$ cat config.mk
export PLATFORM = asap7
export DESIGN_NAME = trap_unit_flat
export DESIGN_NICKNAME = d
export VERILOG_FILES = /design/src/rtl/trap_unit_pkg.sv /design/src/rtl/trap_unit_if.sv /design/src/rtl/trap_unit_irq_sync.sv /design/src/rtl/trap_unit.sv /design/src/flat_wrapper.sv
export SDC_FILE = /design/constraint.sdc
export NUM_CORES = 1
export LEC_CHECK = 0
export BUFFER_PORTS_ARGS = -buffer_cell BUFx3_ASAP7_75t_R
export CAP_MARGIN = 25
export CORE_MARGIN = 1.2
export CORE_UTILIZATION = 48
export CORNER = TC
export DETAILED_ROUTE_END_ITERATION = 6
export PLACE_DENSITY_LB_ADDON = 0.1
export SKIP_LAST_GASP = 1
export SYNTH_ARGS = -nofsm -noshare
export SYNTH_HDL_FRONTEND = slang
export SYNTH_HIERARCHICAL = 1
export SYNTH_MINIMUM_KEEP_SIZE = 0
export SYNTH_SLANG_ARGS = --single-unit
export TNS_END_PERCENT = 5
$ cat constraint.sdc
# times in ps, capacitances in fF
create_clock -name clk -period 350 [get_ports clk]
set_input_delay 35 -clock clk [delete_from_list [all_inputs] [get_ports clk]]
set_output_delay 35 -clock clk [all_outputs]
set_load 5 [all_outputs]
$ cat src/rtl/trap_unit_pkg.sv
// Shared types and constants for the trap controller: state encoding,
// machine cause codes and the data word width.
package trap_unit_pkg;

  localparam int WORD_W = 32;

  typedef enum logic [1:0] {
    IDLE     = 2'd0,
    DRAIN    = 2'd1,
    COMMIT   = 2'd2,
    REDIRECT = 2'd3
  } trap_state_t;

  localparam logic [WORD_W-1:0] CAUSE_MISALIGNED = 32'd0;
  localparam logic [WORD_W-1:0] CAUSE_ILLEGAL    = 32'd2;
  localparam logic [WORD_W-1:0] CAUSE_BREAK      = 32'd3;
  localparam logic [WORD_W-1:0] CAUSE_ECALL_M    = 32'd11;
  localparam logic [WORD_W-1:0] CAUSE_IRQ_TIMER  = 32'h8000_0007;
  localparam logic [WORD_W-1:0] CAUSE_IRQ_EXT    = 32'h8000_000B;

endpackage

$ cat src/rtl/trap_unit_if.sv
// Bundle of commit-point, interrupt, CSR and fetch-redirect signals around
// the trap controller. The master modport is the trap unit itself; the
// slave modport is the surrounding pipeline / CSR file / fetch logic.
interface trap_unit_if;
  import trap_unit_pkg::*;

  logic              commit_valid;
  logic [WORD_W-1:0] commit_pc;
  logic              exc_misaligned;
  logic              exc_illegal;
  logic              exc_ebreak;
  logic              exc_ecall;
  logic              mret;
  logic              irq_timer;
  logic              irq_ext;
  logic              pipe_empty;
  logic              csr_mie;
  logic [1:0]        csr_mtvec_mode;
  logic [29:0]       csr_mtvec_base;
  logic [WORD_W-1:0] csr_mepc;
  logic              redirect_ready;

  logic              flush;
  logic              csr_exception;
  logic [WORD_W-1:0] csr_exception_cause;
  logic [WORD_W-1:0] csr_exception_pc;
  logic              redirect_valid;
  logic [WORD_W-1:0] redirect_pc;
  logic              busy;

  modport master (
    input  commit_valid, commit_pc, exc_misaligned, exc_illegal, exc_ebreak,
           exc_ecall, mret, irq_timer, irq_ext, pipe_empty, csr_mie,
           csr_mtvec_mode, csr_mtvec_base, csr_mepc, redirect_ready,
    output flush, csr_exception, csr_exception_cause, csr_exception_pc,
           redirect_valid, redirect_pc, busy
  );

  modport slave (
    output commit_valid, commit_pc, exc_misaligned, exc_illegal, exc_ebreak,
           exc_ecall, mret, irq_timer, irq_ext, pipe_empty, csr_mie,
           csr_mtvec_mode, csr_mtvec_base, csr_mepc, redirect_ready,
    input  flush, csr_exception, csr_exception_cause, csr_exception_pc,
           redirect_valid, redirect_pc, busy
  );

endinterface

$ cat src/rtl/trap_unit_irq_sync.sv
// Flop chain that brings one asynchronous level interrupt into the clk
// domain. STAGES must be at least 1.
module irq_sync #(
  parameter int STAGES = 2
) (
  input  logic clk,
  input  logic rst,
  input  logic d,
  output logic q
);

  logic [STAGES-1:0] chain;

  // Shift the raw line through the chain; reset clears every stage.
  always_ff @(posedge clk) begin
    if (rst) begin
      chain <= '0;
    end else begin
      chain[0] <= d;
      for (int i = 1; i < STAGES; i++) begin
        chain[i] <= chain[i-1];
      end
    end
  end

  assign q = chain[STAGES-1];

endmodule

$ cat src/rtl/trap_unit.sv
// Trap controller in front of the CSR file. Accepts exceptions and qualified
// interrupts at the commit point, drains the pipeline, pulses the CSR write,
// then redirects fetch to the trap vector (or to mepc for mret).
// Build option: define TRAP_VECTORED_EN to honour csr_mtvec_mode==1 and
// offset interrupt targets by 4*cause; otherwise every trap goes to the base.
module trap_unit
  import trap_unit_pkg::*;
#(
  parameter int IRQ_SYNC_STAGES = 2,
  parameter int DRAIN_MAX       = 15
) (
  input logic       clk,
  input logic       rst,
  trap_unit_if.master bus
);

  localparam int CNT_W = $clog2(DRAIN_MAX + 1);

  trap_state_t       state, state_next;
  logic [CNT_W-1:0]  drain_cnt;
  logic [WORD_W-1:0] cause_q;
  logic [WORD_W-1:0] pc_q;
  logic [WORD_W-1:0] target_q;
  logic [WORD_W-1:0] cause_sel;
  logic [WORD_W-1:0] vec_target;
  logic              trap_hit;
  logic              trap_take;
  logic              mret_take;
  logic              drain_done;
  logic              timer_sync;
  logic              ext_sync;
  logic              timer_pending;
  logic              ext_pending;

  irq_sync #(.STAGES(IRQ_SYNC_STAGES)) u_sync_timer (
    .clk (clk),
    .rst (rst),
    .d   (bus.irq_timer),
    .q   (timer_sync)
  );

  irq_sync #(.STAGES(IRQ_SYNC_STAGES)) u_sync_ext (
    .clk (clk),
    .rst (rst),
    .d   (bus.irq_ext),
    .q   (ext_sync)
  );

  assign timer_pending = timer_sync & bus.csr_mie;
  assign ext_pending   = ext_sync & bus.csr_mie;

  // Pick the highest-priority trap source; interrupts rank below all
  // synchronous exceptions.
  always_comb begin
    trap_hit  = 1'b1;
    cause_sel = '0;
    if (bus.exc_misaligned)   cause_sel = CAUSE_MISALIGNED;
    else if (bus.exc_illegal) cause_sel = CAUSE_ILLEGAL;
    else if (bus.exc_ebreak)  cause_sel = CAUSE_BREAK;
    else if (bus.exc_ecall)   cause_sel = CAUSE_ECALL_M;
    else if (ext_pending)     cause_sel = CAUSE_IRQ_EXT;
    else if (timer_pending)   cause_sel = CAUSE_IRQ_TIMER;
    else                      trap_hit  = 1'b0;
  end

  // Any trap, including a pending interrupt, takes precedence over mret.
  assign trap_take  = (state == IDLE) && bus.commit_valid && trap_hit;
  assign mret_take  = (state == IDLE) && bus.commit_valid && bus.mret && !trap_hit;
  assign drain_done = bus.pipe_empty || (drain_cnt == CNT_W'(DRAIN_MAX - 1));

`ifdef TRAP_VECTORED_EN
  // Vectored mode offsets interrupts by 4*cause; modes 2/3 behave as direct.
  always_comb begin
    vec_target = {bus.csr_mtvec_base, 2'b00};
    if (bus.csr_mtvec_mode == 2'd1 && cause_q[WORD_W-1]) begin
      vec_target = {bus.csr_mtvec_base, 2'b00} + {cause_q[WORD_W-3:0], 2'b00};
    end
  end
`else
  logic unused_mtvec_mode;
  assign unused_mtvec_mode = ^bus.csr_mtvec_mode;

  // Direct-only build: every trap lands on the base address.
  always_comb begin
    vec_target = {bus.csr_mtvec_base, 2'b00};
  end
`endif

  // Next-state sequencing through drain, CSR write and fetch redirect.
  always_comb begin
    state_next = state;
    case (state)
      IDLE: begin
        if (trap_take)      state_next = DRAIN;
        else if (mret_take) state_next = REDIRECT;
      end
      DRAIN: begin
        if (drain_done) state_next = COMMIT;
      end
      COMMIT: begin
        state_next = REDIRECT;
      end
      REDIRECT: begin
        if (bus.redirect_ready) state_next = IDLE;
      end
      default: state_next = IDLE;
    endcase
  end

  // State register plus latched cause/pc, drain watchdog and redirect target.
  always_ff @(posedge clk) begin
    if (rst) begin
      state     <= IDLE;
      drain_cnt <= '0;
      cause_q   <= '0;
      pc_q      <= '0;
      target_q  <= '0;
    end else begin
      state <= state_next;
      if (trap_take) begin
        cause_q   <= cause_sel;
        pc_q      <= bus.commit_pc;
        drain_cnt <= '0;
      end else if (state == DRAIN) begin
        drain_cnt <= drain_cnt + 1'b1;
      end
      if (mret_take) begin
        target_q <= bus.csr_mepc;
      end else if (state == COMMIT) begin
        target_q <= vec_target;
      end
    end
  end

  assign bus.flush               = (state != IDLE);
  assign bus.busy                = (state != IDLE);
  assign bus.csr_exception       = (state == COMMIT);
  assign bus.csr_exception_cause = cause_q;
  assign bus.csr_exception_pc    = pc_q;
  assign bus.redirect_valid      = (state == REDIRECT);
  assign bus.redirect_pc         = target_q;

endmodule

$ cat src/flat_wrapper.sv
// flat-port wrapper written by rule: the top's interface ports become plain ports
module trap_unit_flat import trap_unit_pkg::*;
#(
  parameter int IRQ_SYNC_STAGES = 2,
  parameter int DRAIN_MAX       = 15
)
  (clk, rst, bus_commit_valid, bus_commit_pc, bus_exc_misaligned, bus_exc_illegal, bus_exc_ebreak, bus_exc_ecall, bus_mret, bus_irq_timer, bus_irq_ext, bus_pipe_empty, bus_csr_mie, bus_csr_mtvec_mode, bus_csr_mtvec_base, bus_csr_mepc, bus_redirect_ready, bus_flush, bus_csr_exception, bus_csr_exception_cause, bus_csr_exception_pc, bus_redirect_valid, bus_redirect_pc, bus_busy);
  trap_unit_if bus_i ();
  input logic clk;
  input logic rst;
  input wire logic [$bits(bus_i.commit_valid)-1:0] bus_commit_valid;
  input wire logic [$bits(bus_i.commit_pc)-1:0] bus_commit_pc;
  input wire logic [$bits(bus_i.exc_misaligned)-1:0] bus_exc_misaligned;
  input wire logic [$bits(bus_i.exc_illegal)-1:0] bus_exc_illegal;
  input wire logic [$bits(bus_i.exc_ebreak)-1:0] bus_exc_ebreak;
  input wire logic [$bits(bus_i.exc_ecall)-1:0] bus_exc_ecall;
  input wire logic [$bits(bus_i.mret)-1:0] bus_mret;
  input wire logic [$bits(bus_i.irq_timer)-1:0] bus_irq_timer;
  input wire logic [$bits(bus_i.irq_ext)-1:0] bus_irq_ext;
  input wire logic [$bits(bus_i.pipe_empty)-1:0] bus_pipe_empty;
  input wire logic [$bits(bus_i.csr_mie)-1:0] bus_csr_mie;
  input wire logic [$bits(bus_i.csr_mtvec_mode)-1:0] bus_csr_mtvec_mode;
  input wire logic [$bits(bus_i.csr_mtvec_base)-1:0] bus_csr_mtvec_base;
  input wire logic [$bits(bus_i.csr_mepc)-1:0] bus_csr_mepc;
  input wire logic [$bits(bus_i.redirect_ready)-1:0] bus_redirect_ready;
  output wire logic [$bits(bus_i.flush)-1:0] bus_flush;
  output wire logic [$bits(bus_i.csr_exception)-1:0] bus_csr_exception;
  output wire logic [$bits(bus_i.csr_exception_cause)-1:0] bus_csr_exception_cause;
  output wire logic [$bits(bus_i.csr_exception_pc)-1:0] bus_csr_exception_pc;
  output wire logic [$bits(bus_i.redirect_valid)-1:0] bus_redirect_valid;
  output wire logic [$bits(bus_i.redirect_pc)-1:0] bus_redirect_pc;
  output wire logic [$bits(bus_i.busy)-1:0] bus_busy;
  assign bus_i.commit_valid = bus_commit_valid;
  assign bus_i.commit_pc = bus_commit_pc;
  assign bus_i.exc_misaligned = bus_exc_misaligned;
  assign bus_i.exc_illegal = bus_exc_illegal;
  assign bus_i.exc_ebreak = bus_exc_ebreak;
  assign bus_i.exc_ecall = bus_exc_ecall;
  assign bus_i.mret = bus_mret;
  assign bus_i.irq_timer = bus_irq_timer;
  assign bus_i.irq_ext = bus_irq_ext;
  assign bus_i.pipe_empty = bus_pipe_empty;
  assign bus_i.csr_mie = bus_csr_mie;
  assign bus_i.csr_mtvec_mode = bus_csr_mtvec_mode;
  assign bus_i.csr_mtvec_base = bus_csr_mtvec_base;
  assign bus_i.csr_mepc = bus_csr_mepc;
  assign bus_i.redirect_ready = bus_redirect_ready;
  assign bus_flush = bus_i.flush;
  assign bus_csr_exception = bus_i.csr_exception;
  assign bus_csr_exception_cause = bus_i.csr_exception_cause;
  assign bus_csr_exception_pc = bus_i.csr_exception_pc;
  assign bus_redirect_valid = bus_i.redirect_valid;
  assign bus_redirect_pc = bus_i.redirect_pc;
  assign bus_busy = bus_i.busy;
  trap_unit #(.IRQ_SYNC_STAGES(IRQ_SYNC_STAGES), .DRAIN_MAX(DRAIN_MAX)) u_core (.clk(clk), .rst(rst), .bus(bus_i));
endmodule
==> results of run 1 <==
routing by layer:
| metal | GRT usage (%) | up-vias | part of all wire (%) |
|---|---|---|---|
| M1 | - | 1790 | - |
| M2 | 18.3 | 2202 | 35 |
| M3 | 15.3 | 308 | 41 |
| M4 | 3.70 | 146 | 11 |
| M5 | 6.78 | 0 | 13 |
| M6 | 0 | 0 | 0 |
| M7 | 0 | - | 0 |
through the flow:
stage	setup WS (ps)	utilization, %	instances	instance area (um2)
floorplan	90.2	-	483	56.1
global placement	63.8	62.9	690	70.5
detailed placement	63.6	62.9	690	70.5
CTS	23.8	65.6	724	73.5
global route	11.5	65.7	726	73.6
finish	28.2	65.7	726	73.6
final timing paths:
| path | start | endpoint | slack, ps | depth (start not counted) |
|---|---|---|---|---|
| hold / removal | bus_redirect_ready | u_core/state[1] | 4 | 4 |
| hold reg to reg | u_core/u_sync_timer/chain[0] | u_core/u_sync_timer/chain[1] | 49 | 1 |
| setup / recovery | u_core/state[1] | bus_csr_exception | 28 | 5 |
| setup reg to reg | u_core/state[1] | u_core/bus.redirect_pc[27] | 64 | 7 |
registers in the layout, summed over array words and instances, names as in the netlist:
signal and cells:
u_core/u_sync_ext/chain 2, u_core/state 2, u_core/drain_cnt 4, u_core/u_sync_timer/chain 2, u_core/bus.redirect_pc 32, u_core/bus.csr_exception_pc 32, u_core/bus.csr_exception_cause 5
logic make-up (layout without fill, tap and decap cells):
group           after synthesis  after routing  share of synthesized area, %
buf+inv                     142            307                          14.7
other cells                   1             27                        0.0795
xor+xnor                      1              1                         0.292
flops                        79             79                          41.9
simple gates                126            126                          20.8
compound gates              108            108                          22.3
synthesized netlist by cell type (8+ instances only):
cell | instances | area, um2
OR3x1 | 15 | 1.31
AO21x1 | 23 | 2.01
DFFHQNx1 | 79 | 23.0
NOR2x1 | 27 | 2.36
OR2x2 | 56 | 4.90
AOI22x1 | 8 | 1.17
OA211x2 | 56 | 6.53
AOI21x1 | 11 | 1.28
BUFx2 | 55 | 4.01
NAND2x1 | 8 | 0.700
INVx1 | 82 | 3.59
what timing repair did:
action                                  4_1_cts  5_1_grt
endpoints found under the hold margin        12        2
endpoints found under the setup margin        0        0
hold buffers                                 20        2
tightest hold or removal path: stages:
cell    delay, ps
BUFx3          13
OR4x1          14
INVx1           7
AO31x2         12
power breakdown:
| part | internal [mW] | total, mW | leakage (nW) | switching (mW) |
|---|---|---|---|---|
| Clock | 0.0742 | 0.159 | 1.79 | 0.0846 |
| Sequential | 0.307 | 0.318 | 17.7 | 0.0112 |
| Combinational | 0.113 | 0.244 | 55.4 | 0.131 |
final cells by class:
| class | instances | area [um2] |
|---|---|---|
| repair buffers | 209 | 18.1 |
| fillers | 627 | 38.4 |
| multi-input cells | 235 | 23.8 |
| flip-flops and latches | 79 | 23.0 |
| tie cells | 27 | 1.18 |
| clock buffers | 14 | 1.50 |
| well taps | 78 | 2.27 |
| inverters | 84 | 3.70 |
==> impl_metrics.py, run 1 <==
metrics = {
    "power": {
        "ir_worst_vdd_uv": 4910,
        "p_total_uw": 721,
        "power_density_nw_per_um2": 9790,
        "power_leakage_nw": 74.8,
    },
    "final_layout": {
        "diodes": 0,
        "drive_above_1_share_pct": 54.5,
        "layout_commonest_cell": "BUFx3",
        "layout.cells.most_common_list": "BUFx3, INVx1, DFFHQNx1",
        "syn_to_final_growth_pct": 33.8,
        "nNetsFinal": 754,
    },
    "timing": {
        "fin_crit_sh_pct": 92.0,
        "slew_headroom_pct": 58.6,
        "finalSetupViolCount": 0,
        "setup-tns-final_ps": 0,
        "worstMarginPinSlew_ps": 132,
        "hold_viol": 0,
        "hold_ws_ps": 3.57,
        "slew_viol_final": 0,
        "rsz0062_at_grt": "no",
        "fin_skew_ps": 4.10,
        "max_freq_mhz": 3110,
        "period_minus_slack_ps": 322,
    },
    "logic_synthesis": {
        "avgSynthCellArea_um2": 0.120,
        "ys_types": 29,
        "synth_seq_area_share_pct": 41.9,
        "async_flop_share_pct": 0,
        "ys.warnings.count": 35,
        "synth_seq_cells": 79,
        "netlist_area_um2": 55.0,
        "synthCells": 457,
        "ys.flop_type": "DFFHQNx1",
    },
    "floorplan": {
        "die_area_um2": 172,
        "rows": 39,
        "num_io_pins": 209,
        "die-height_um": 13.1,
        "start_util_pct": 49.1,
        "die_w_um": 13.1,
        "core_um2": 112,
    },
    "outcome": {
        "status": "complete, no violations",
    },
    "clocking": {
        "cts.sink_count": 79,
        "cts_tree": "built",
        "clockBufferDepth": 2,
        "postCtsSetupRepairBufs": 0,
        "insertion_delay_ps": 62,
        "cts_max_level": 3,
        "cts_resized": 0,
        "clkTransAtPathRegs_ps": 22,
        "cts_buffers": 9,
        "cts_root_buffer": "BUFx4",
    },
    "drt": {
        "wirelength_mm": 1.28,
        "num_vias": 4446,
        "drcViolationCount": 0,
        "drt_iter0_drc": 152,
        "m4WireLength_um": 143,
        "wl_m3_um": 520,
        "wirelength_m2_um": 455,
        "wl_per_cell_um": 1.77,
        "via_per_inst": 6.12,
        "drt-pass1-iter-count": 4,
        "ant_nets": 0,
    },
    "setup_path": {
        "end_kind": "primary output",
        "cp_top_family": "buffers and inverters",
        "cp.required_ps": 315,
        "cpPeakStageDelay_ps": 55,
        "crit_chain": "BUFx3 > INVx1 > AND2x2 > BUFx6f > BUFx3",
        "path_common_cell": "BUFx3",
        "crit_arrival_ps": 287,
        "path_class": "reg2out",
        "crit_buf_inv": 4,
        "cp-start-kind": "flip-flop",
        "crit_fanout": 62,
        "slowest_stage": "DFFHQNx1",
    },
    "grt": {
        "grt_pass1_vias": 4356,
        "grt.overflow.total": 0,
        "grt_pass1_wl_mm": 1.94,
        "grt_max_degree": 63,
        "track_usage_pct": 8.83,
    },
    "place": {
        "place_hpwl_um": 955,
        "io_buffers": 179,
        "gp_congestion": 0.543,
    },
    "flow_run": {
        "drv_cap": 0,
    },
    "worst_hold_path": {
        "hold_class": "in2reg",
    },
}
Note: power is estimated with default switching activity, not from simulation.
==> run 2: changes to the inputs <==
--- a/config.mk
+++ b/config.mk
@@ -12,10 +12,11 @@
 export CORNER = TC
 export DETAILED_ROUTE_END_ITERATION = 6
 export PLACE_DENSITY_LB_ADDON = 0.1
+export RECOVER_POWER = 100
 export SKIP_LAST_GASP = 1
 export SYNTH_ARGS = -nofsm -noshare
 export SYNTH_HDL_FRONTEND = slang
 export SYNTH_HIERARCHICAL = 1
 export SYNTH_MINIMUM_KEEP_SIZE = 0
 export SYNTH_SLANG_ARGS = --single-unit
-export TNS_END_PERCENT = 5
+export TNS_END_PERCENT = 100
==> run 2 against run 1 <==
Core utilization is 1.1 points lower. Clock skew is 0.056 ps lower. Worst hold slack worse by 0.11 ps. Final cell count is the same. First-iteration DRC count shrank 20%. Setup slack got worse by 1.5 ps. Sequential share of layout area is 0.52 points higher.
==> impl_metrics.py, run 2 (synthesized netlist as in run 1, its figures left out) <==
metrics = {
    "timing": {
        "setup-tns-final_ps": 0,
        "rsz0062_at_grt": "no",
        "finalSetupViolCount": 0,
        "hold_viol": 0,
        "fin_crit_sh_pct": 92.4,
        "worstMarginPinSlew_ps": 169,
        "max_freq_mhz": 3090,
        "slew_viol_final": 0,
        "hold_ws_ps": 3.46,
        "fin_skew_ps": 4.04,
        "period_minus_slack_ps": 323,
        "worst_slack_ps": 26.7,
        "slew_headroom_pct": 47.3,
    },
    "drt": {
        "drt-pass1-iter-count": 4,
        "drcViolationCount": 0,
        "via_per_inst": 6.07,
        "num_vias": 4410,
        "drt_iter0_drc": 121,
        "ant_nets": 0,
        "wirelength_mm": 1.28,
        "wl_per_cell_um": 1.76,
    },
    "place": {
        "place_area_um2": 70.5,
        "pre_cts_slack_ps": 63.6,
        "gp_congestion": 0.543,
        "place_hpwl_um": 955,
        "io_buffers": 179,
        "placed_cells": 690,
    },
    "floorplan": {
        "core_um2": 112,
        "rows": 39,
        "start_util_pct": 49.1,
        "die_w_um": 13.1,
        "die-height_um": 13.1,
        "num_io_pins": 209,
        "die_area_um2": 172,
    },
    "clocking": {
        "cts_root_buffer": "BUFx4",
        "clockBufferDepth": 2,
        "clkTransAtPathRegs_ps": 23,
        "postCtsSetupRepairBufs": 0,
        "cts_resized": 0,
        "cts_max_level": 3,
        "insertion_delay_ps": 62,
        "cts_tree": "built",
        "cts_buffers": 9,
        "cts.sink_count": 79,
        "hold_buffers": 20,
    },
    "final_layout": {
        "layout_commonest_cell": "BUFx3",
        "final_cells": 726,
        "drive_above_1_share_pct": 54.3,
        "layout.cells.most_common_list": "BUFx3, BUFx2, INVx1",
        "final_core_util_pct": 64.6,
        "diodes": 0,
        "syn_to_final_growth_pct": 31.6,
        "nNetsFinal": 754,
        "final_area_um2": 72.4,
    },
    "grt": {
        "grt.overflow.total": 0,
        "track_usage_pct": 8.83,
        "grt_max_degree": 63,
        "grt_pass1_vias": 4356,
        "grt_pass1_wl_mm": 1.94,
    },
    "worst_hold_path": {
        "hold_path.startpoint": "bus_redirect_ready",
        "hold_class": "in2reg",
    },
    "setup_path": {
        "cp.required_ps": 396,
        "crit_fanout": 42,
        "regToRegStartpoint": "u_core/u_sync_ext/chain[1]",
        "cp-start-kind": "flip-flop",
        "end_kind": "flip-flop",
        "path_class": "reg2reg",
        "startpoint": "u_core/u_sync_ext/chain[1]",
        "crit_arrival_ps": 370,
    },
    "power": {
        "seq_power_share_pct": 44.9,
        "p_total_uw": 709,
        "pwr-share-comb_pct": 32.8,
        "switching_share_pct": 31.8,
        "netSwitchingPower_uw": 225,
        "ir_worst_vdd_uv": 4850,
        "internal_power_uw": 484,
        "power_leakage_nw": 70.5,
        "p_clk_share_pct": 22.4,
        "power_density_nw_per_um2": 9790,
    },
    "flow_run": {
        "drv_cap": 0,
    },
    "outcome": {
        "status": "complete, no violations",
    },
}
## run 2: changes by cell type in the layout (fill, tap and decap cells not counted)
| cell | before | now |
|---|---|---|
| BUFx2 | 24 | 101 |
| BUFx3 | 185 | 109 |
| BUFx6f | 2 | 1 |
| INVx1 | 82 | 83 |
| INVx2 | 2 | 1 |
## run 2: cell type report
class | count | area (um2)
clock buffer | 14 | 1.50
fill | 664 | 39.6
inverter | 84 | 3.69
multi-input combinational | 235 | 23.8
sequential | 79 | 23.0
tap | 78 | 2.27
tie | 27 | 1.18
timing repair buffer | 209 | 16.9
## run 2: power by group through the flow
| stage | sequential, mW | clock, mW | combinational, mW |
|---|---|---|---|
| global route | 0.319 | 0.170 | 0.243 |
| global placement | 0.329 | 0 | 0.238 |
| detailed placement | 0.330 | 0 | 0.239 |
| CTS | 0.318 | 0.161 | 0.245 |
| finish | 0.318 | 0.159 | 0.232 |
| floorplan | 0.328 | 0 | 0.170 |
## run 2: worst max-delay path, cell delays in order (launching register included)
cell,delay (ps)
DFFHQNx1,53
INVx1,16
OA21x2,35
OR2x2,30
NOR3x1,13
BUFx2,75
AOI22x1,27
BUFx2,28
AOI21x1,11
## run 2: worst paths after layout
check | end | slack (ps) | cells past startpoint
hold reg to reg | u_core/u_sync_timer/chain[1] | 49 | 1
hold / removal | u_core/state[1] | 3 | 4
setup / recovery | u_core/bus.redirect_pc[12] | 27 | 8
setup reg to reg | u_core/bus.redirect_pc[12] | 27 | 8
## run 2: metal layers
layer	GRT usage [%]	vias up	wire length [um]
M1	-	1790	-
M4	3.70	146	146
M2	18.3	2167	453
M5	6.78	0	162
M6	0	0	0
M7	0	-	0
M3	15.3	307	516
==> run 3: changes to the inputs <==
==> constraint.sdc (replaced) <==
# times in ps, capacitances in fF
create_clock -name clk -period 350 [get_ports clk]
set_input_delay 35 -clock clk [delete_from_list [all_inputs] [get_ports clk]]
set_output_delay 35 -clock clk [all_outputs]
set_load 0.5 [all_outputs]
==> run 3 against run 2 <==
Worst hold slack got worse by 0.43 ps. Sequential power about the same. First-iteration DRC count is 9.9% lower. Maximum frequency rose by 2.7%. Via count shrank 0.82%. Sequential share of layout area decreased by 0.058 points. Largest power group unchanged.
==> impl_metrics.py, run 3 (synthesized netlist as in run 1, its figures left out) <==
metrics = {
    "clocking": {
        "postCtsSetupRepairBufs": 0,
        "cts_tree": "built",
        "clockBufferDepth": 2,
        "cts_max_level": 3,
        "cts_buffers": 9,
        "cts_root_buffer": "BUFx4",
        "insertion_delay_ps": 63,
        "cts.sink_count": 79,
        "clkTransAtPathRegs_ps": 24,
    },
    "power": {
        "power_density_nw_per_um2": 9000,
        "power_leakage_nw": 71.0,
        "p_total_uw": 653,
        "ir_worst_vdd_uv": 5170,
    },
    "setup_path": {
        "end_kind": "primary output",
        "crit_buf_inv": 3,
        "startpoint": "u_core/state[1]",
        "path_class": "reg2out",
        "crit_chain": "INVx1 > AND2x4 > BUFx6f > BUFx3",
        "crit_arrival_ps": 280,
        "cp-start-kind": "flip-flop",
        "r2r.worst_path.cells": 5,
        "cp.required_ps": 315,
        "cpPeakStageDelay_ps": 80,
        "cp_top_family": "buffers and inverters",
        "crit_cells": 4,
        "slowest_stage": "DFFHQNx1",
        "crit_fanout": 19,
        "regToRegStartpoint": "u_core/state[1]",
    },
    "grt": {
        "grt_pass1_vias": 4444,
        "grt_max_degree": 43,
        "grt.overflow.total": 0,
        "track_usage_pct": 9.04,
        "grt_pass1_wl_mm": 1.99,
    },
    "drt": {
        "via_per_inst": 6.02,
        "ant_nets": 0,
        "wirelength_mm": 1.30,
        "drcViolationCount": 0,
        "drt-pass1-iter-count": 4,
        "wl_per_cell_um": 1.78,
        "drt_iter0_drc": 109,
        "num_vias": 4374,
    },
    "flow_run": {
        "drv_cap": 0,
    },
    "final_layout": {
        "syn_to_final_growth_pct": 31.9,
        "layout_commonest_cell": "BUFx3",
        "diodes": 0,
        "nNetsFinal": 753,
        "final_core_util_pct": 64.8,
        "drive_above_1_share_pct": 54.2,
        "layout.cells.most_common_list": "BUFx3, BUFx2, INVx1",
        "final_cells": 727,
    },
    "floorplan": {
        "start_util_pct": 49.1,
        "core_um2": 112,
        "rows": 39,
        "die-height_um": 13.1,
        "num_io_pins": 209,
        "die_area_um2": 172,
        "die_w_um": 13.1,
    },
    "timing": {
        "period_minus_slack_ps": 315,
        "setup-tns-final_ps": 0,
        "worstMarginPinSlew_ps": 122,
        "fin_crit_sh_pct": 90.0,
        "slew_viol_final": 0,
        "slew_headroom_pct": 61.8,
        "max_freq_mhz": 3180,
        "worst_slack_ps": 35.1,
        "fin_skew_ps": 3.67,
        "finalSetupViolCount": 0,
        "hold_viol": 0,
        "rsz0062_at_grt": "no",
    },
    "worst_hold_path": {
        "hold_path.startpoint": "bus_redirect_ready",
        "hold_class": "in2reg",
        "min_path_cells": 4,
    },
    "place": {
        "gp_congestion": 0.547,
        "pre_cts_slack_ps": 56.0,
        "place_hpwl_um": 984,
        "placed_cells": 691,
        "io_buffers": 179,
    },
    "outcome": {
        "status": "complete, no violations",
    },
}
-- run 3: per-stage QoR --
step | hold WS, ps | area [um2]
floorplan | 30.5 | 56.1
global placement | 48.9 | 70.7
detailed placement | 49.1 | 70.7
CTS | 0.480 | 73.6
global route | 0.336 | 72.6
finish | 3.03 | 72.6
-- run 3: layout make-up --
class	instances	area, um2
Clock buffer	11	1.11
Inverter	84	3.69
Timing Repair Buffer	208	17.0
Tie cell	27	1.18
Sequential cell	79	23.0
Fill cell	681	39.5
Tap cell	78	2.27
Clock inverter	5	0.394
Multi-Input combinational cell	235	23.9
-- run 3: worst reg2reg max path, delay by kind of cell, from the launching register on --
family          cells  stage delay (ps)
buf+inv             1               22
flops               1               80
compound gates      2               84
simple gates        2              118
-- run 3: routing by layer --
layer	GRT usage, %	vias up	part of all wire (%)	routed length (um)
M7	0	-	0	0
M5	6.64	0	12	153
M3	15.9	311	41	536
M2	18.8	2136	36	467
M1	-	1790	-	-
M4	3.68	137	11	138
M6	0	0	0	0
-- run 3: power breakdown --
group          internal, mW  leakage, nW  switching, mW
Combinational         0.102         51.6         0.0760
Sequential            0.307         17.7         0.0122
Clock                0.0607         1.71         0.0948
-- run 3: what timing repair did --
| item | in CTS | in global routing |
|---|---|---|
| endpoints found under the hold margin | 12 | 0 |
| hold buffers | 20 | 0 |
| resized for setup | 0 | 1 |
| endpoints found under the setup margin | 0 | 1 |
-- run 3: worst paths after layout --
path / endpoint / slack, ps
setup / recovery: bus_csr_exception / 35
hold / removal: u_core/state[1] / 3
setup reg to reg: u_core/bus.redirect_pc[25] / 44
hold reg to reg: u_core/u_sync_timer/chain[1] / 49
